This design was run with a modified .lib file in place of the original IHP SG13G2 PDK's. Gate delays, capacitances and power were changed (see the excerpt below), so these are not the results of the original IHP SG13G2. The PDK's .lef, .gds and wire RC files are unchanged.

## src/rtl/freq_divbyfrac_param.sv

```systemverilog
// Fractional clock divider: output period averages N + M/D input cycles, outputs registered.
// Define FDIV_FRAC_EN to build the fractional accumulator; without it the divider is integer-only.
module freq_divbyfrac_param #(
    parameter int CW = 8,
    parameter int FW = 8
) (
    input  logic          clk,
    input  logic          rst,
    input  logic          en,
    input  logic          cfg_valid,
    output logic          cfg_ready,
    input  logic [CW-1:0] cfg_int,
    input  logic [FW-1:0] cfg_num,
    input  logic [FW-1:0] cfg_den,
    output logic          cfg_err,
    output logic          clk_div,
    output logic          period_start
);
    localparam logic [CW:0]   LEN_ONE = (CW+1)'(1);
    localparam logic [CW:0]   LEN_DEF = (CW+1)'(2);
    localparam logic [CW-1:0] INT_MIN = CW'(2);
    localparam logic [CW-1:0] CNT_ONE = CW'(1);

    logic [CW-1:0] int_reg, int_next;
    logic [CW-1:0] pend_int_reg, pend_int_next;
    logic [CW-1:0] cnt_reg, cnt_next;
    logic [CW:0]   len_reg, len_next;
    logic [CW:0]   len_cur;
    logic          clk_div_reg, clk_div_next;
    logic          period_start_reg, period_start_next;
    logic          cfg_err_reg, cfg_err_next;
    logic          cfg_ready_reg, cfg_ready_next;

    logic start;
    logic wrap;
    logic offer;
    logic accept;
    logic apply;
    logic cfg_legal;
    logic carry;

    // A period starts on any enabled cycle with the counter at zero; its
    // length is latched there so later cycles of the period need no carry.
    assign start   = en && (cnt_reg == '0);
    assign len_cur = start ? ({1'b0, int_reg} + {{CW{1'b0}}, carry}) : len_reg;
    assign wrap    = en && ({1'b0, cnt_reg} == (len_cur - LEN_ONE));
    assign offer   = cfg_valid && cfg_ready_reg;
    assign accept  = offer && cfg_legal;
    // Pending config exists exactly while cfg_ready is low.
    assign apply   = !cfg_ready_reg && (wrap || !en);

`ifdef FDIV_FRAC_EN
    logic [FW-1:0] num_reg, num_next;
    logic [FW-1:0] den_reg, den_next;
    logic [FW-1:0] pend_num_reg, pend_num_next;
    logic [FW-1:0] pend_den_reg, pend_den_next;
    logic [FW:0]   acc_reg, acc_next;
    logic [FW:0]   acc_sum;

    // acc < den and num < den, so the sum always fits in FW+1 bits.
    assign acc_sum   = acc_reg + {1'b0, num_reg};
    assign carry     = (acc_sum >= {1'b0, den_reg});
    assign cfg_legal = (cfg_int >= INT_MIN) && (cfg_den != '0) && (cfg_num < cfg_den);

    always_comb begin
        num_next      = num_reg;
        den_next      = den_reg;
        pend_num_next = pend_num_reg;
        pend_den_next = pend_den_reg;
        acc_next      = acc_reg;
        if (apply) begin
            num_next = pend_num_reg;
            den_next = pend_den_reg;
            acc_next = '0;
        end else if (start) begin
            acc_next = carry ? (acc_sum - {1'b0, den_reg}) : acc_sum;
        end
        if (accept) begin
            pend_num_next = cfg_num;
            pend_den_next = cfg_den;
        end
    end

    always_ff @(posedge clk) begin
        if (rst) begin
            num_reg      <= '0;
            den_reg      <= FW'(1);
            pend_num_reg <= '0;
            pend_den_reg <= FW'(1);
            acc_reg      <= '0;
        end else begin
            num_reg      <= num_next;
            den_reg      <= den_next;
            pend_num_reg <= pend_num_next;
            pend_den_reg <= pend_den_next;
            acc_reg      <= acc_next;
        end
    end
`else
    logic cfg_frac_unused;

    assign cfg_frac_unused = ^{cfg_num, cfg_den};
    assign carry           = 1'b0;
    assign cfg_legal       = (cfg_int >= INT_MIN);
`endif

    always_comb begin
        cnt_next          = (!en || wrap) ? '0 : (cnt_reg + CNT_ONE);
        len_next          = start ? len_cur : len_reg;
        // High for the first floor(L/2) cycles, low for the rest.
        clk_div_next      = en && ({1'b0, cnt_reg} < (len_cur >> 1));
        period_start_next = start;
        cfg_err_next      = offer && !cfg_legal;
        cfg_ready_next    = cfg_ready_reg;
        int_next          = int_reg;
        pend_int_next     = pend_int_reg;
        if (accept) begin
            pend_int_next  = cfg_int;
            cfg_ready_next = 1'b0;
        end
        if (apply) begin
            int_next       = pend_int_reg;
            cfg_ready_next = 1'b1;
        end
    end

    always_ff @(posedge clk) begin
        if (rst) begin
            int_reg          <= INT_MIN;
            pend_int_reg     <= INT_MIN;
            cnt_reg          <= '0;
            len_reg          <= LEN_DEF;
            clk_div_reg      <= 1'b0;
            period_start_reg <= 1'b0;
            cfg_err_reg      <= 1'b0;
            cfg_ready_reg    <= 1'b1;
        end else begin
            int_reg          <= int_next;
            pend_int_reg     <= pend_int_next;
            cnt_reg          <= cnt_next;
            len_reg          <= len_next;
            clk_div_reg      <= clk_div_next;
            period_start_reg <= period_start_next;
            cfg_err_reg      <= cfg_err_next;
            cfg_ready_reg    <= cfg_ready_next;
        end
    end

    assign clk_div      = clk_div_reg;
    assign period_start = period_start_reg;
    assign cfg_err      = cfg_err_reg;
    assign cfg_ready    = cfg_ready_reg;

endmodule

```

## config.mk

```make
export PLATFORM = ihp-sg13g2
export DESIGN_NAME = freq_divbyfrac_param
export DESIGN_NICKNAME = d
export VERILOG_FILES = /design/src/rtl/freq_divbyfrac_param.sv
export SDC_FILE = /design/constraint.sdc
export NUM_CORES = 1
export LEC_CHECK = 0
export ABC_AREA = 1
export BUFFER_PORTS_ARGS = -buffer_cell sg13g2_buf_2
export CAP_MARGIN = 20
export CORE_MARGIN = 35
export CORE_UTILIZATION = 40
export DETAILED_ROUTE_END_ITERATION = 12
export LIB_FILES = /design/modified/sg13g2_stdcell_typ_1p20V_25C.lib
export PLACE_DENSITY = 0.63
export SLEW_MARGIN = 20
export SYNTH_ARGS = -nofsm -noshare
export SYNTH_HDL_FRONTEND = slang
export SYNTH_SLANG_ARGS = --single-unit
```

## constraint.sdc

```tcl
create_clock -name clk -period 5.8 [get_ports clk]
set_clock_uncertainty 0.15 [all_clocks]
set_input_delay 0.58 -clock clk [delete_from_list [all_inputs] [get_ports clk]]
set_output_delay 0.58 -clock clk [all_outputs]
set_load 0.1 [all_outputs]
```

## ihp-sg13g2_excerpts/config.mk

```make
# From ihp-sg13g2/config.mk (excerpt)
# The design's config.mk overrides what is set with ?=.
export DONT_USE_CELLS += \
sg13g2_lgcp_1 \
sg13g2_sighold \
sg13g2_slgcp_1 \
sg13g2_dfrbp_2
export MIN_ROUTING_LAYER    ?= Metal2
export MAX_ROUTING_LAYER    ?= Metal5
```

## ihp-sg13g2_excerpts/tech.lef

```lef
# From ihp-sg13g2/lef/sg13g2_tech.lef (excerpt)
LAYER Metal2
  TYPE ROUTING ;
  DIRECTION VERTICAL ;
  PITCH 0.48 ;
  WIDTH 0.20 ;
END Metal2
LAYER Metal3
  TYPE ROUTING ;
  DIRECTION HORIZONTAL ;
  PITCH 0.42 ;
  WIDTH 0.20 ;
END Metal3
LAYER Metal4
  TYPE ROUTING ;
  DIRECTION VERTICAL ;
  PITCH 0.48 ;
  WIDTH 0.20 ;
END Metal4
LAYER Metal5
  TYPE ROUTING ;
  DIRECTION HORIZONTAL ;
  PITCH 0.42 ;
  WIDTH 0.20 ;
END Metal5
# From ihp-sg13g2/lef/sg13g2_stdcell.lef (excerpt)
SITE CoreSite
  CLASS CORE ;
  SIZE 0.48 BY 3.78 ;
END CoreSite
```

## ihp-sg13g2_excerpts/setRC.tcl

```tcl
# From ihp-sg13g2/setRC.tcl (excerpt)
# kohm/um and pF/um, for estimates until the routed wires are extracted.
set_layer_rc -layer Metal2 -resistance 2.53519E-03 -capacitance 1.69121E-04
set_layer_rc -layer Metal3 -resistance 1.54329E-03 -capacitance 1.82832E-04
set_layer_rc -layer Metal4 -resistance 6.31424E-04 -capacitance 1.66454E-04
set_layer_rc -layer Metal5 -resistance 6.84051E-04 -capacitance 8.57431E-05
set_wire_rc -signal -resistance 2.07259E-03 -capacitance 1.73072E-04
set_wire_rc -clock -resistance 2.48603E-03 -capacitance 1.44812E-04
```

## ihp-sg13g2_excerpts/modified/cells.lib

```liberty
/* modified .lib: these are not the original PDK's values */
/* Excerpt of the modified library that the flow read. It holds, for a selection of cell families,
   the type with the most instances after synthesis (run 1). Some cells of the worst setup path
   after synthesis (run 1) are included. Delay tables are given for some arcs of that path, cut to
   the rows and columns near its slews and loads. Of an arc's conditions, only those that set its
   delay on the path are kept. Further tables are examples, with their first few index points only.
   Everything else is left out. */
/* /design/modified/sg13g2_stdcell_typ_1p20V_25C.lib (modified) */
library (sg13g2_stdcell_typ_1p20V_25C) {
  delay_model : table_lookup;
  capacitive_load_unit (1,pf);
  leakage_power_unit : "1pW";
  time_unit : "1ns";
  voltage_unit : "1V";
  nom_voltage : 1.2;
  power_lut_template (POWER_7x7ds1) {
    variable_1 : input_transition_time;
    variable_2 : total_output_net_capacitance;
  }
  lu_table_template (TIMING_DELAY_7x7ds1) {
    variable_1 : input_net_transition;
    variable_2 : total_output_net_capacitance;
  }
  power_lut_template (passive_POWER_7x1ds1) {
    variable_1 : input_transition_time;
  }
  cell (sg13g2_a21oi_1) {
    area : 9.072;
    cell_leakage_power : 48.0803;
    pin (Y) {
      direction : "output";
      function : "!((A1*A2)+B1)";
      timing () {
        related_pin : "A1";
        timing_sense : negative_unate;
        timing_type : combinational;
        cell_rise (TIMING_DELAY_7x7ds1) {
          index_1 ("0.0186, 0.0966, 0.174");
          index_2 ("0.001, 0.0234, 0.039");
          values ( \
            "0.0455029, 0.173342, 0.260674", \
            "0.0704684, 0.204827, 0.29257", \
            "0.0841345, 0.231298, 0.320158" \
          );
        }
      }
    }
    pin (A1) {
      direction : "input";
      capacitance : 0.00355643;
      rise_capacitance : 0.00352339;
      fall_capacitance : 0.00358947;
    }
    pin (A2) {
      direction : "input";
      capacitance : 0.0035984;
      rise_capacitance : 0.00365307;
      fall_capacitance : 0.00354373;
    }
    pin (B1) {
      direction : "input";
      capacitance : 0.00339638;
      rise_capacitance : 0.00347958;
      fall_capacitance : 0.00331319;
    }
  }
  cell (sg13g2_buf_1) {
    area : 7.2576;
    cell_leakage_power : 93.7694;
    pin (X) {
      direction : "output";
      function : "A";
    }
    pin (A) {
      direction : "input";
      capacitance : 0.00224076;
      rise_capacitance : 0.0022698;
      fall_capacitance : 0.00221171;
    }
  }
  cell (sg13g2_buf_4) {
    area : 14.5152;
    pin (X) {
      direction : "output";
      function : "A";
      timing () {
        related_pin : "A";
        timing_sense : positive_unate;
        timing_type : combinational;
        cell_rise (TIMING_DELAY_7x7ds1) {
          index_1 ("0.0186, 0.0966");
          index_2 ("0.001, 0.0936");
          values ( \
            "0.0786576, 0.162584", \
            "0.124944, 0.210183" \
          );
        }
      }
    }
    pin (A) {
      direction : "input";
      capacitance : 0.00366513;
      rise_capacitance : 0.00382061;
      fall_capacitance : 0.00350966;
    }
  }
  cell (sg13g2_dfrbpq_1) {
    area : 48.9888;
    cell_leakage_power : 275.679;
    pin (Q) {
      direction : "output";
      function : "IQ";
      timing () {
        related_pin : "CLK";
        timing_sense : non_unate;
        timing_type : rising_edge;
        cell_rise (TIMING_DELAY_7x7ds1) {
          index_1 ("0.0186, 0.0966");
          index_2 ("0.001, 0.0234, 0.039");
          values ( \
            "0.126613, 0.17946, 0.214546", \
            "0.157045, 0.210359, 0.245539" \
          );
        }
      }
    }
    pin (CLK) {
      direction : "input";
      capacitance : 0.00368367;
      rise_capacitance : 0.00394924;
      fall_capacitance : 0.00337385;
      internal_power () {
        rise_power (passive_POWER_7x1ds1) {
          index_1 ("0.0186, 0.0966, 0.174");
          values ( \
            "0.0159074, 0.0153511, 0.0153891" \
          );
        }
      }
    }
    pin (D) {
      direction : "input";
      capacitance : 0.00188809;
      rise_capacitance : 0.00187467;
      fall_capacitance : 0.00190153;
    }
    pin (RESET_B) {
      direction : "input";
      capacitance : 0.00676526;
      rise_capacitance : 0.00677846;
      fall_capacitance : 0.00675425;
    }
    ff (IQ,IQN) {
      clear : "RESET_B'";
      clocked_on : "CLK";
      next_state : "D";
    }
  }
  cell (sg13g2_inv_1) {
    area : 5.4432;
    cell_leakage_power : 28.3514;
    pin (Y) {
      direction : "output";
      function : "!(A)";
      timing () {
        related_pin : "A";
        timing_sense : negative_unate;
        timing_type : combinational;
        cell_rise (TIMING_DELAY_7x7ds1) {
          index_1 ("0.0186, 0.0966, 0.174, 0.3294");
          index_2 ("0.001, 0.0234");
          values ( \
            "0.0195365, 0.0806521", \
            "0.0378417, 0.12101", \
            "0.0469863, 0.152978", \
            "0.0583775, 0.202433" \
          );
        }
      }
    }
    pin (A) {
      direction : "input";
      capacitance : 0.00344094;
      rise_capacitance : 0.00350304;
      fall_capacitance : 0.00337885;
    }
  }
  cell (sg13g2_nand2_1) {
    area : 7.2576;
    cell_leakage_power : 62.5591;
    pin (Y) {
      direction : "output";
      function : "!(A*B)";
      internal_power () {
        related_pin : "B";
        rise_power (POWER_7x7ds1) {
          index_1 ("0.0186, 0.0966");
          index_2 ("0.001, 0.0234, 0.039");
          values ( \
            "0.00272377, 0.00292979, 0.00289532", \
            "0.00251076, 0.00273971, 0.00274696" \
          );
        }
      }
    }
    pin (A) {
      direction : "input";
      capacitance : 0.00291479;
      rise_capacitance : 0.00295692;
      fall_capacitance : 0.00287266;
    }
    pin (B) {
      direction : "input";
      capacitance : 0.0030079;
      rise_capacitance : 0.00312699;
      fall_capacitance : 0.0028888;
    }
  }
  cell (sg13g2_nand4_1) {
    area : 10.8864;
    pin (Y) {
      direction : "output";
      function : "!(A*B*C*D)";
      timing () {
        related_pin : "A";
        timing_sense : negative_unate;
        timing_type : combinational;
        cell_fall (TIMING_DELAY_7x7ds1) {
          index_1 ("0.0966, 0.174");
          index_2 ("0.001, 0.0234");
          values ( \
            "0.0866152, 0.280281", \
            "0.105771, 0.314855" \
          );
        }
      }
    }
    pin (A) {
      direction : "input";
      capacitance : 0.00289974;
      rise_capacitance : 0.00293149;
      fall_capacitance : 0.00286798;
    }
    pin (B) {
      direction : "input";
      capacitance : 0.00304044;
      rise_capacitance : 0.00313805;
      fall_capacitance : 0.00294283;
    }
    pin (C) {
      direction : "input";
      capacitance : 0.00305936;
      rise_capacitance : 0.0031698;
      fall_capacitance : 0.00294892;
    }
    pin (D) {
      direction : "input";
      capacitance : 0.00302933;
      rise_capacitance : 0.00315248;
      fall_capacitance : 0.00290619;
    }
  }
  cell (sg13g2_nor2_1) {
    area : 7.2576;
    cell_leakage_power : 37.3156;
    pin (Y) {
      direction : "output";
      function : "!(A+B)";
    }
    pin (A) {
      direction : "input";
      capacitance : 0.00416573;
      rise_capacitance : 0.00412669;
      fall_capacitance : 0.00420478;
    }
    pin (B) {
      direction : "input";
      capacitance : 0.00399911;
      rise_capacitance : 0.00410009;
      fall_capacitance : 0.00389812;
    }
  }
  cell (sg13g2_nor2b_1) {
    area : 9.072;
    pin (Y) {
      direction : "output";
      function : "!(A+!B_N)";
      timing () {
        related_pin : "A";
        timing_sense : negative_unate;
        timing_type : combinational;
        cell_rise (TIMING_DELAY_7x7ds1) {
          index_1 ("0.0186, 0.0966, 0.174");
          index_2 ("0.001, 0.0234");
          values ( \
            "0.0448589, 0.213472", \
            "0.0739827, 0.258267", \
            "0.0896827, 0.300739" \
          );
        }
      }
    }
    pin (A) {
      direction : "input";
      capacitance : 0.00400517;
      rise_capacitance : 0.00410641;
      fall_capacitance : 0.00390392;
    }
    pin (B_N) {
      direction : "input";
      capacitance : 0.00310432;
      rise_capacitance : 0.0031457;
      fall_capacitance : 0.00306296;
    }
  }
  cell (sg13g2_o21ai_1) {
    area : 9.072;
    cell_leakage_power : 75.984;
    pin (Y) {
      direction : "output";
      function : "!((A1+A2)*B1)";
      timing () {
        related_pin : "A2";
        timing_sense : negative_unate;
        timing_type : combinational;
        cell_rise (TIMING_DELAY_7x7ds1) {
          index_1 ("0.0186, 0.0966, 0.174");
          index_2 ("0.001, 0.0234");
          values ( \
            "0.0415235, 0.153618", \
            "0.0624072, 0.178914", \
            "0.0770648, 0.203624" \
          );
        }
      }
    }
    pin (A1) {
      direction : "input";
      capacitance : 0.00377614;
      rise_capacitance : 0.00387988;
      fall_capacitance : 0.00367239;
    }
    pin (A2) {
      direction : "input";
      capacitance : 0.00374147;
      rise_capacitance : 0.00395084;
      fall_capacitance : 0.0035321;
    }
    pin (B1) {
      direction : "input";
      capacitance : 0.00359479;
      rise_capacitance : 0.00369557;
      fall_capacitance : 0.003494;
    }
  }
  cell (sg13g2_or3_1) {
    area : 12.7008;
    cell_leakage_power : 87.7846;
    pin (X) {
      direction : "output";
      function : "(A+B+C)";
      timing () {
        related_pin : "A";
        timing_sense : positive_unate;
        timing_type : combinational;
        cell_rise (TIMING_DELAY_7x7ds1) {
          index_1 ("0.0186, 0.0966, 0.174");
          index_2 ("0.001, 0.0234, 0.039");
          values ( \
            "0.0697209, 0.142773, 0.18998", \
            "0.113877, 0.187355, 0.234519", \
            "0.143898, 0.218555, 0.265678" \
          );
        }
      }
    }
    pin (A) {
      direction : "input";
      capacitance : 0.00360598;
      rise_capacitance : 0.00362069;
      fall_capacitance : 0.00359129;
    }
    pin (B) {
      direction : "input";
      capacitance : 0.00351341;
      rise_capacitance : 0.00356449;
      fall_capacitance : 0.00346232;
    }
    pin (C) {
      direction : "input";
      capacitance : 0.00334028;
      rise_capacitance : 0.00347415;
      fall_capacitance : 0.00320642;
    }
  }
  cell (sg13g2_tiehi) {
    area : 7.2576;
    cell_leakage_power : 46.4529;
    pin (L_HI) {
      direction : "output";
      function : "1";
    }
  }
  cell (sg13g2_xnor2_1) {
    area : 14.5152;
    cell_leakage_power : 99.3312;
    pin (Y) {
      direction : "output";
      function : "!(A^B)";
      timing () {
        related_pin : "B";
        timing_sense : positive_unate;
        timing_type : combinational;
        when : "A";
        cell_rise (TIMING_DELAY_7x7ds1) {
          index_1 ("0.0186, 0.0966, 0.174");
          index_2 ("0.001, 0.0234");
          values ( \
            "0.0585418, 0.116011", \
            "0.0862847, 0.145049", \
            "0.104644, 0.164177" \
          );
        }
      }
      timing () {
        related_pin : "B";
        timing_sense : non_unate;
        timing_type : combinational;
        cell_rise (TIMING_DELAY_7x7ds1) {
          index_1 ("0.0186, 0.0966, 0.174");
          index_2 ("0.001, 0.0234");
          values ( \
            "0.0405404, 0.154981", \
            "0.0648776, 0.185952", \
            "0.0801409, 0.215427" \
          );
        }
      }
      internal_power () {
        related_pin : "B";
        rise_power (POWER_7x7ds1) {
          index_1 ("0.0186, 0.0966");
          index_2 ("0.001, 0.0234, 0.039");
          values ( \
            "0.0105002, 0.0104565, 0.0102183", \
            "0.0100551, 0.0102632, 0.0102126" \
          );
        }
      }
    }
    pin (A) {
      direction : "input";
      capacitance : 0.00556557;
      rise_capacitance : 0.00559843;
      fall_capacitance : 0.00553271;
    }
    pin (B) {
      direction : "input";
      capacitance : 0.00503743;
      rise_capacitance : 0.00505851;
      fall_capacitance : 0.00501634;
    }
  }
}
```

Results with the modified .lib:
Word level (Yosys, flattened, before mapping)
Cells that the tools add are included.
{"block": "classes", "addsub": 2, "mul": 0, "div_mod_pow": 0, "order_cmp": 2, "eq_ne": 1, "shifts": 0, "mux": 1, "n_bitwise": 0, "reduce_logical": 14}
{"cell": "$eq 8x9->1", "n": 1}
{"cell": "$mux 9", "n": 1}
{"cell": "$sub 9x1->9 const B", "n": 1}
{"cell": "$add 8x1->8 const B", "n": 1}
{"cell": "$ge 8x2->1 const B", "n": 1}
{"cell": "$logic_not 8->1", "n": 1}
{"cell": "$lt 8x8->1", "n": 1}
{"cell": "$logic_and 1x1->1", "n": 7}
{"cell": "$reduce_or 2->1", "n": 2}
{"cell": "$logic_not 1->1", "n": 3}
{"cell": "$logic_or 1x1->1", "n": 1}
{"block": "totals", "ff_bits": 37, "latchBits": 0, "ramBits": 0, "rom_bits": 0, "inputBits": 28, "memories": 0}

Logic depth before layout (Yosys ltp)
Gate-level depths: netlist (run 1).
{"block": "logic_depth", "depth_word": 9, "mapped_depth": 20}

Worst setup path after synthesis (run 1)
OpenSTA, ideal clock, no wires.
{"block": "synth_timing", "path_kind": "input to register", "start": "in en", "end": "reg int_reg[1]", "setup_time_ns": 0.106, "t_arrival_ns": 2.184, "setup_slack_ns": 3.360, "path_stages": 16, "path_buffers": 2, "path_cell_list": "nand3_1 > inv_1 > nand3_1 > buf_4 > o21ai_1 > nand3_1 > nor2b_1 > nand4_1 > xnor2_1 > xnor2_1 > nand2_1 > o21ai_1 > buf_4 > nand2_2 > nand2_1 > nand3_1"}
{"block": "synth_via", "elab_chain_len": 7, "word_cells_on_any_way": 8, "cone_classes": "add/sub: 1; eq/ne: 1; mux: 1; reduce/logical: 5"}
{"item": "from (decl)", "line": "9", "text": "input logic en,"}
{"item": "$logic_and 1x1->1", "line": "44", "text": "assign start = en && (cnt_reg == '0);"}
{"item": "$mux 9", "line": "45", "text": "assign len_cur = start ? ({1'b0, int_reg} + {{CW{1'b0}}, carry}) : len_reg;"}
{"item": "$sub 9x1->9", "line": "46", "text": "assign wrap = en && ({1'b0, cnt_reg} == (len_cur - LEN_ONE));"}
{"item": "$eq 8x9->1", "line": "46"}
{"item": "$logic_and 1x1->1", "line": "46"}
{"item": "$logic_or 1x1->1 *", "line": "50", "text": "assign apply = !cfg_ready_reg && (wrap || !en);"}
{"item": "$logic_and 1x1->1 *", "line": "50"}
{"item": "to (signal assigned)", "line": "138", "text": "int_reg <= int_next;"}
{"item": "to (decl)", "line": "24", "text": "logic [CW-1:0] int_reg, int_next;"}
Mark *: on every way between the ends. The rest lies on a longest branch, timed or not.
A chain may end at the register's enable or synchronous reset.

Worst setup path in the final report (run 1)
{"block": "layout_timing", "start": "in en", "end": "reg int_reg[5]"}
Same word-level chain as after synthesis.

The excerpt's cells in the synthesized netlist (run 1)
{"cell_type": "nand2_1", "n": 39, "total_area_um2": 283.0}
{"cell_type": "dfrbpq_1", "n": 37, "total_area_um2": 1812.6}
{"cell_type": "inv_1", "n": 36, "total_area_um2": 196.0}
{"cell_type": "o21ai_1", "n": 20, "total_area_um2": 181.4}
{"cell_type": "nor2_1", "n": 16, "total_area_um2": 116.1}
{"cell_type": "xnor2_1", "n": 15, "total_area_um2": 217.7}
{"cell_type": "a21oi_1", "n": 14, "total_area_um2": 127.0}
{"cell_type": "buf_1", "n": 5, "total_area_um2": 36.3}
{"cell_type": "nand4_1", "n": 3, "total_area_um2": 32.7}
{"cell_type": "buf_4", "n": 2, "total_area_um2": 29.0}
{"cell_type": "nor2b_1", "n": 2, "total_area_um2": 18.1}
{"cell_type": "or3_1", "n": 1, "total_area_um2": 12.7}
{"cell_type": "tiehi", "n": 1, "total_area_um2": 7.3}
{"cell_type": "types not in the excerpt (9)", "n": 58, "total_area_um2": 537.1}
{"cell_type": "total", "n": 249, "total_area_um2": 3607.0}

Cell delays on the worst setup path before layout (run 1)
OpenSTA, ideal clock, no wires.
{"block": "synth_path_start", "path_kind": "input to register", "port_arrival_ns": 0.5800}
{"cell_type": "nand3_1", "pins": "C to Y", "edge_in_out": "rise to fall", "input_transition_ns": 0.0000, "load_pF": 0.0144, "arc_delay_ns": 0.1364, "t_out_ns": 0.7164}
{"cell_type": "inv_1", "pins": "A to Y", "edge_in_out": "fall to rise", "input_transition_ns": 0.1464, "load_pF": 0.0032, "arc_delay_ns": 0.0531, "t_out_ns": 0.7695}
{"cell_type": "nand3_1", "pins": "B to Y", "edge_in_out": "rise to fall", "input_transition_ns": 0.0424, "load_pF": 0.0035, "arc_delay_ns": 0.0798, "t_out_ns": 0.8493}
{"cell_type": "buf_4", "pins": "A to X", "edge_in_out": "fall to fall", "input_transition_ns": 0.0636, "load_pF": 0.0196, "arc_delay_ns": 0.1077, "t_out_ns": 0.9570}
{"cell_type": "o21ai_1", "pins": "A2 to Y", "edge_in_out": "fall to rise", "input_transition_ns": 0.0348, "load_pF": 0.0214, "arc_delay_ns": 0.1488, "t_out_ns": 1.1058}
{"cell_type": "nand3_1", "pins": "B to Y", "edge_in_out": "rise to fall", "input_transition_ns": 0.1725, "load_pF": 0.0123, "arc_delay_ns": 0.1828, "t_out_ns": 1.2886}
{"cell_type": "nor2b_1", "pins": "A to Y", "edge_in_out": "fall to rise", "input_transition_ns": 0.1484, "load_pF": 0.0059, "arc_delay_ns": 0.1286, "t_out_ns": 1.4172}
{"cell_type": "nand4_1", "pins": "A to Y", "edge_in_out": "rise to fall", "input_transition_ns": 0.1124, "load_pF": 0.0050, "arc_delay_ns": 0.1258, "t_out_ns": 1.5431}
{"cell_type": "xnor2_1", "pins": "B to Y", "edge_in_out": "fall to rise", "input_transition_ns": 0.1167, "load_pF": 0.0051, "arc_delay_ns": 0.0914, "t_out_ns": 1.6345}
{"cell_type": "xnor2_1", "pins": "B to Y", "edge_in_out": "rise to rise", "input_transition_ns": 0.0745, "load_pF": 0.0030, "arc_delay_ns": 0.0835, "t_out_ns": 1.7180}
{"cell_type": "nand2_1", "pins": "A to Y", "edge_in_out": "rise to fall", "input_transition_ns": 0.0548, "load_pF": 0.0035, "arc_delay_ns": 0.0544, "t_out_ns": 1.7724}
{"cell_type": "o21ai_1", "pins": "A2 to Y", "edge_in_out": "fall to rise", "input_transition_ns": 0.0409, "load_pF": 0.0038, "arc_delay_ns": 0.0618, "t_out_ns": 1.8342}
{"cell_type": "buf_4", "pins": "A to X", "edge_in_out": "rise to rise", "input_transition_ns": 0.0551, "load_pF": 0.0362, "arc_delay_ns": 0.1325, "t_out_ns": 1.9667}
{"cell_type": "nand2_2", "pins": "A to Y", "edge_in_out": "rise to fall", "input_transition_ns": 0.0596, "load_pF": 0.0258, "arc_delay_ns": 0.1032, "t_out_ns": 2.0699}
{"cell_type": "nand2_1", "pins": "A to Y", "edge_in_out": "fall to rise", "input_transition_ns": 0.1063, "load_pF": 0.0029, "arc_delay_ns": 0.0548, "t_out_ns": 2.1248}
{"cell_type": "nand3_1", "pins": "A to Y", "edge_in_out": "rise to fall", "input_transition_ns": 0.0419, "load_pF": 0.0019, "arc_delay_ns": 0.0594, "t_out_ns": 2.1842}
{"block": "synth_capture", "t_arrival_ns": 2.1842, "required_time_ns": 5.5445, "setup_slack_ns": 3.3603}

Results with the modified .lib:
==> metrics.txt, run 1 <==
outcome=complete, no violations; Yosys top cell by area=dfrbpq_1; max reg flops=9; Post-CTS Resized=0; GRT Util Overall=3.08%; number of DRC markers in iteration 0=44; hold_sp=pend_int_reg[5]; cell depth of the worst flop-to-flop path=15; input/output buffers=15; CTS tree=built; #FFs+latches synth=37; combinational family with the most area after synthesis=simple AND/OR/NAND/NOR gates; nets@finish=340; max cap viols=0; post-DP HPWL=4410 um; share of layout cells above drive strength 1=10.9%; setup violators final=0; Hold Buf Count CTS=0; worst relative slew slack=84.9%; Seq/Total Area, Yosys=50.3%; XOR/XNOR share of the synthesized area=6.04%; Synth top area share=50.3%; Leak=222 nW; 1st-pass router iterations=4; Vias/cell=5.05; crit path DAT=2.98 ns; total gr overflow=0; CTS root buf=buf_4; antenna cell count=0; Synth Area per Inst=14.5 um2; mux share of post-synthesis cell area=0%; Total Wirelength=5660 um; post-synth cell types=22; most common cell after layout, fill and taps aside=nand2_1; worst-skew pair later-pin latency=0.26 ns; Top FF cell, synth=dfrbpq_1; post-synthesis compound-gate area fraction=8.55%; routability cong.=0.491; Cells after Synth=249; initial antenna violation count=0; Startpoint Class=primary input; WHS Path Cells=2; final worst slack=2.82 ns; CTS Buffer Depth=2; setup TNS=0 ns; row cnt=24; Synth-to-Final Area Change=15.6%; Clk pin slew, worst setup/hold paths=0.05 ns; largest net degree at the start of global routing=9; clock sinks=37; number of well taps=0; die height=165 um; final max-slew violation count=0; wire per inst=18.1 um; Non-Filler Instances=313; FF-to-FF Start=cnt_reg[7]; post-synthesis simple-gate area fraction=26.2%; die width=165 um; synth top area cells=dfrbpq_1 (50%), nand3_1 (8.8%), nand2_1 (7.8%), xnor2_1 (6.0%), inv_1 (5.4%); RSZ-0062 raised after global routing=false; Total Die Area=0.0272 mm2; crit end category=flip-flop; FF-to-FF setup slack=3.01 ns; Inst Count DP=301; hold crit path type=flip-flop to flip-flop; vias in the first global route=1,613; Initial Util=42.0%; fin crit period=2.98 ns; Worst Path Required=5.80 ns; hold path endpoint=pend_int_reg[5]; Final Hold Viols=0; Routed Antenna Nets=0; Syn Std Cell Area=0.00361 mm2; leading cell types in the layout, fill and taps excluded=nand2_1 (39), dfrbpq_1 (37), tiehi (37), inv_1 (36), nand3_1 (35); # Post-CTS Setup Buffers=0; fin crit share=51.3%; TritonCTS buffer count=9; CP Max Fanout=8; Setup Crit Path Kind=primary input to flip-flop; Synthesis Warnings=1; I/O Pins=32; core box area=0.00858 mm2; worst slew pin tran=0.379 ns; Worst R2R End=int_reg[5]; Setup WS pre-CTS=2.57 ns; Max VDD drop=1.47 mV; fmax=336 MHz; htree depth=3; # DRC=0; cell area power density=176 mW/mm2; max-fanout violation count=0; via count=1,581; global-route wire length before repair=9370 um
==> cell type report <==
cell class	instances	area (um2)
Sequential cell	37	1810
Fill cell	528	4410
Timing Repair Buffer	24	201
Tie cell	37	269
Inverter	41	243
Clock buffer	12	174
Multi-Input combinational cell	162	1470
==> where the power goes <==
group          internal (mW)  switching, mW
clock network         0.0905         0.0691
registers              0.511        0.00370
logic                 0.0231         0.0368
total                  0.625          0.110
==> critical path: stages <==
cell and delay [ns]:
buf_2 0.08, nand3_1 0.20, inv_1 0.06, nand3_1 0.33, o21ai_1 0.31, nand3_1 0.24
nor2b_1 0.16, nand4_1 0.14, xnor2_1 0.10, xnor2_1 0.09, nand2_1 0.06, o21ai_1 0.15
buf_1 0.23, nand3_1 0.15, a21oi_1 0.10
==> cells in the mapped netlist (all sizes together) (2+ instances only) <==
master / instances
o21ai: 20
nor2: 16
xnor2: 15
nand2b: 12
dfrbpq: 37
buf: 8
a21oi: 14
nand2: 41
nand4: 3
nand3: 35
nor2b: 2
inv: 41
==> worst max-delay path by stage <==
stage	start	to	slack, ns	cells past startpoint
4_1_cts	en	int_reg[5]	2.83	15
5_1_grt	en	int_reg[5]	2.54	15
3_5_place_dp	en	int_reg[5]	2.57	15
6_report	en	int_reg[5]	2.82	15
3_3_place_gp	en	int_reg[5]	2.62	15
2_1_floorplan	en	int_reg[1]	3.36	16
==> cell families (layout without fill, tap and decap cells) <==
| group | count (synthesis) | in the layout |
|---|---|---|
| AOI/OAI and AO/OA | 34 | 34 |
| xor gates and xnor gates | 15 | 15 |
| buffers and inverters | 49 | 77 |
| DFF | 37 | 37 |
| other | 1 | 37 |
| and+or+nand+nor | 113 | 113 |
==> per-layer routing <==
layer | global-route usage, % | up-vias | wire length (um)
Metal5 | 0 | - | 0
Metal2 | 7.31 | 663 | 2960
Metal1 | - | 909 | -
Metal3 | 5.21 | 9 | 2670
Metal4 | 0 | 0 | 30
==> stage by stage <==
stage          instance area (um2)  power [mW]  hold slack (ns)  util (%)
5_1_grt                       4170       0.756            0.124      48.6
3_3_place_gp                  4000       0.581           0.0889      46.6
6_report                      4170       0.734            0.101      48.6
3_5_place_dp                  4000       0.582           0.0890      46.6
2_1_floorplan                 3870       0.569           0.0761         -
4_1_cts                       4170       0.739            0.101      48.6
Note: power is estimated with default switching activity, not from simulation.
==> run 2: changes to the inputs <==
--- a/config.mk
+++ b/config.mk
@@ -12,7 +12,7 @@
 export CORE_UTILIZATION = 40
 export DETAILED_ROUTE_END_ITERATION = 12
 export LIB_FILES = /design/modified/sg13g2_stdcell_typ_1p20V_25C.lib
-export PLACE_DENSITY = 0.63
+export PLACE_DENSITY = 0.66
 export SLEW_MARGIN = 20
 export SYNTH_ARGS = -nofsm -noshare
 export SYNTH_HDL_FRONTEND = slang
==> constraint.sdc (replaced) <==
create_clock -name clk -period 2.7 [get_ports clk]
set_clock_uncertainty 0.15 [all_clocks]
set_input_delay 0.27 -clock clk [delete_from_list [all_inputs] [get_ports clk]]
set_output_delay 0.27 -clock clk [all_outputs]
set_load 0.1 [all_outputs]
Results with the modified .lib:
==> metrics.txt, run 2 (same netlist as run 1, synthesis figures left out) <==
Total Die Area=0.0272 mm2; CP Max Fanout=8; max reg flops=9; die height=165 um; Synth-to-Final Area Change=18.9%; Max VDD drop=1.76 mV; Worst Path Required=2.71 ns; setup violators final=0; fmax=412 MHz; wire per inst=17.4 um; input/output buffers=15; CTS root buf=buf_4; # Post-CTS Setup Buffers=0; hold crit path type=primary input to flip-flop; nets@finish=355; vias in the first global route=1,721; fin crit period=2.43 ns; FF-to-FF setup slack=0.27 ns; CP cell instances=inv_1, nand2_1, nor2_1, nand3_1, buf_1, buf_1, nand2b_1, o21ai_1, nor2b_1, nand4_1, xnor2_1, xnor2_1, nand2_1, o21ai_1, buf_1, nand3_1, a21oi_1; Hold Buf Count CTS=0; die width=165 um; via count=1,617; row cnt=24; final max-slew violation count=0; worst slew pin tran=0.282 ns; Total Wirelength=5710 um; share of layout cells above drive strength 1=11.3%; worst relative slew slack=88.8%; Vias/cell=4.93; setup TNS=0 ns; 1st-pass router iterations=4; most used cell, CP=buf_1; worst path bufs/invs=4; I/O Pins=32; Startpoint Class=flip-flop; GRT Util Overall=3.13%; Initial Util=42.0%; cell area power density=369 mW/mm2; fin crit share=89.8%; antenna cell count=0; number of well taps=0; crit end category=flip-flop; global-route wire length before repair=9590 um; leading cell types in the layout, fill and taps excluded=nand2_1 (39), dfrbpq_1 (37), tiehi (37), inv_1 (36), nand3_1 (35); # DRC=0; htree depth=3; clock sinks=37; worst-skew pair later-pin latency=0.26 ns; RSZ-0062 raised after global routing=false; outcome=complete, no violations; TritonCTS buffer count=9; core box area=0.00858 mm2; CTS tree=built; number of DRC markers in iteration 0=87; routability cong.=0.496; post-DP HPWL=4510 um; Clk pin slew, worst setup/hold paths=0.05 ns; CTS Buffer Depth=2; largest net degree at the start of global routing=9; initial antenna violation count=0; crit path DAT=2.43 ns; Inst Count DP=316; Final Hold Slack=0.0292 ns; most common cell after layout, fill and taps aside=nand2_1; Pwr Total=1.58 mW; Post-CTS Resized=0; max cap viols=0; Largest stage delay, worst path=0.24 ns; slowest cell on the critical path=nor2b_1; Top delay family on crit path=simple AND/OR/NAND/NOR gates; Non-Filler Instances=328; Leak=215 nW; Setup Crit Path Kind=flip-flop to flip-flop; max-fanout violation count=0; total gr overflow=0; Routed Antenna Nets=0; Final Hold Viols=0
run 2: cell count changes in the layout (fill, tap and decap cells not counted):
cell and delta:
buf_1 +12, buf_4 +1, buf_2 +2
run 2: stage by stage:
| step | setup slack [ns] | util (%) | cell area, um2 |
|---|---|---|---|
| 2_1_floorplan | 0.570 | - | 3870 |
| 3_3_place_gp | 0.238 | 48.0 | 4120 |
| 3_5_place_dp | 0.226 | 48.0 | 4120 |
| 4_1_cts | 0.250 | 50.0 | 4290 |
| 5_1_grt | 0.00700 | 50.0 | 4290 |
| 6_report | 0.274 | 50.0 | 4290 |
run 2: final timing paths:
check,start,to,cells past startpoint
worst max-delay path,cnt_reg[0],int_reg[6],17
worst min-delay path,cfg_int[5],pend_int_reg[5],3
worst max register to register,cnt_reg[0],int_reg[6],17
worst min register to register,pend_int_reg[2],pend_int_reg[2],2
run 2: layout make-up:
| cell class | count | area [um2] |
|---|---|---|
| fillers | 539 | 4290 |
| multi-input cells | 162 | 1470 |
| inverters | 41 | 243 |
| clock buffers | 12 | 174 |
| flip-flops and latches | 37 | 1810 |
| repair buffers | 39 | 321 |
| tie cells | 37 | 269 |
run 2: power by group:
part           internal [mW]  switching [mW]  total [mW]
Combinational         0.0566          0.0806       0.137
Clock                  0.194           0.145       0.340
Sequential              1.10         0.00784        1.11
run 2: worst reg2reg max path: stages, from the launching register on:
cell and delay (ns):
dfrbpq_1 0.20, inv_1 0.06, nand2_1 0.08, nor2_1 0.07, nand3_1 0.04, buf_1 0.15, buf_1 0.20, nand2b_1 0.09
o21ai_1 0.12, nor2b_1 0.24, nand4_1 0.14, xnor2_1 0.10, xnor2_1 0.09, nand2_1 0.06, o21ai_1 0.16, buf_1 0.17
nand3_1 0.12, a21oi_1 0.09
run 2: metal layers:
| metal | global-route usage, % | wire length [um] | up-vias |
|---|---|---|---|
| Metal5 | 0 | 0 | - |
| Metal4 | 0 | 73 | 0 |
| Metal3 | 5.51 | 2640 | 8 |
| Metal2 | 7.18 | 3000 | 663 |
| Metal1 | - | - | 946 |
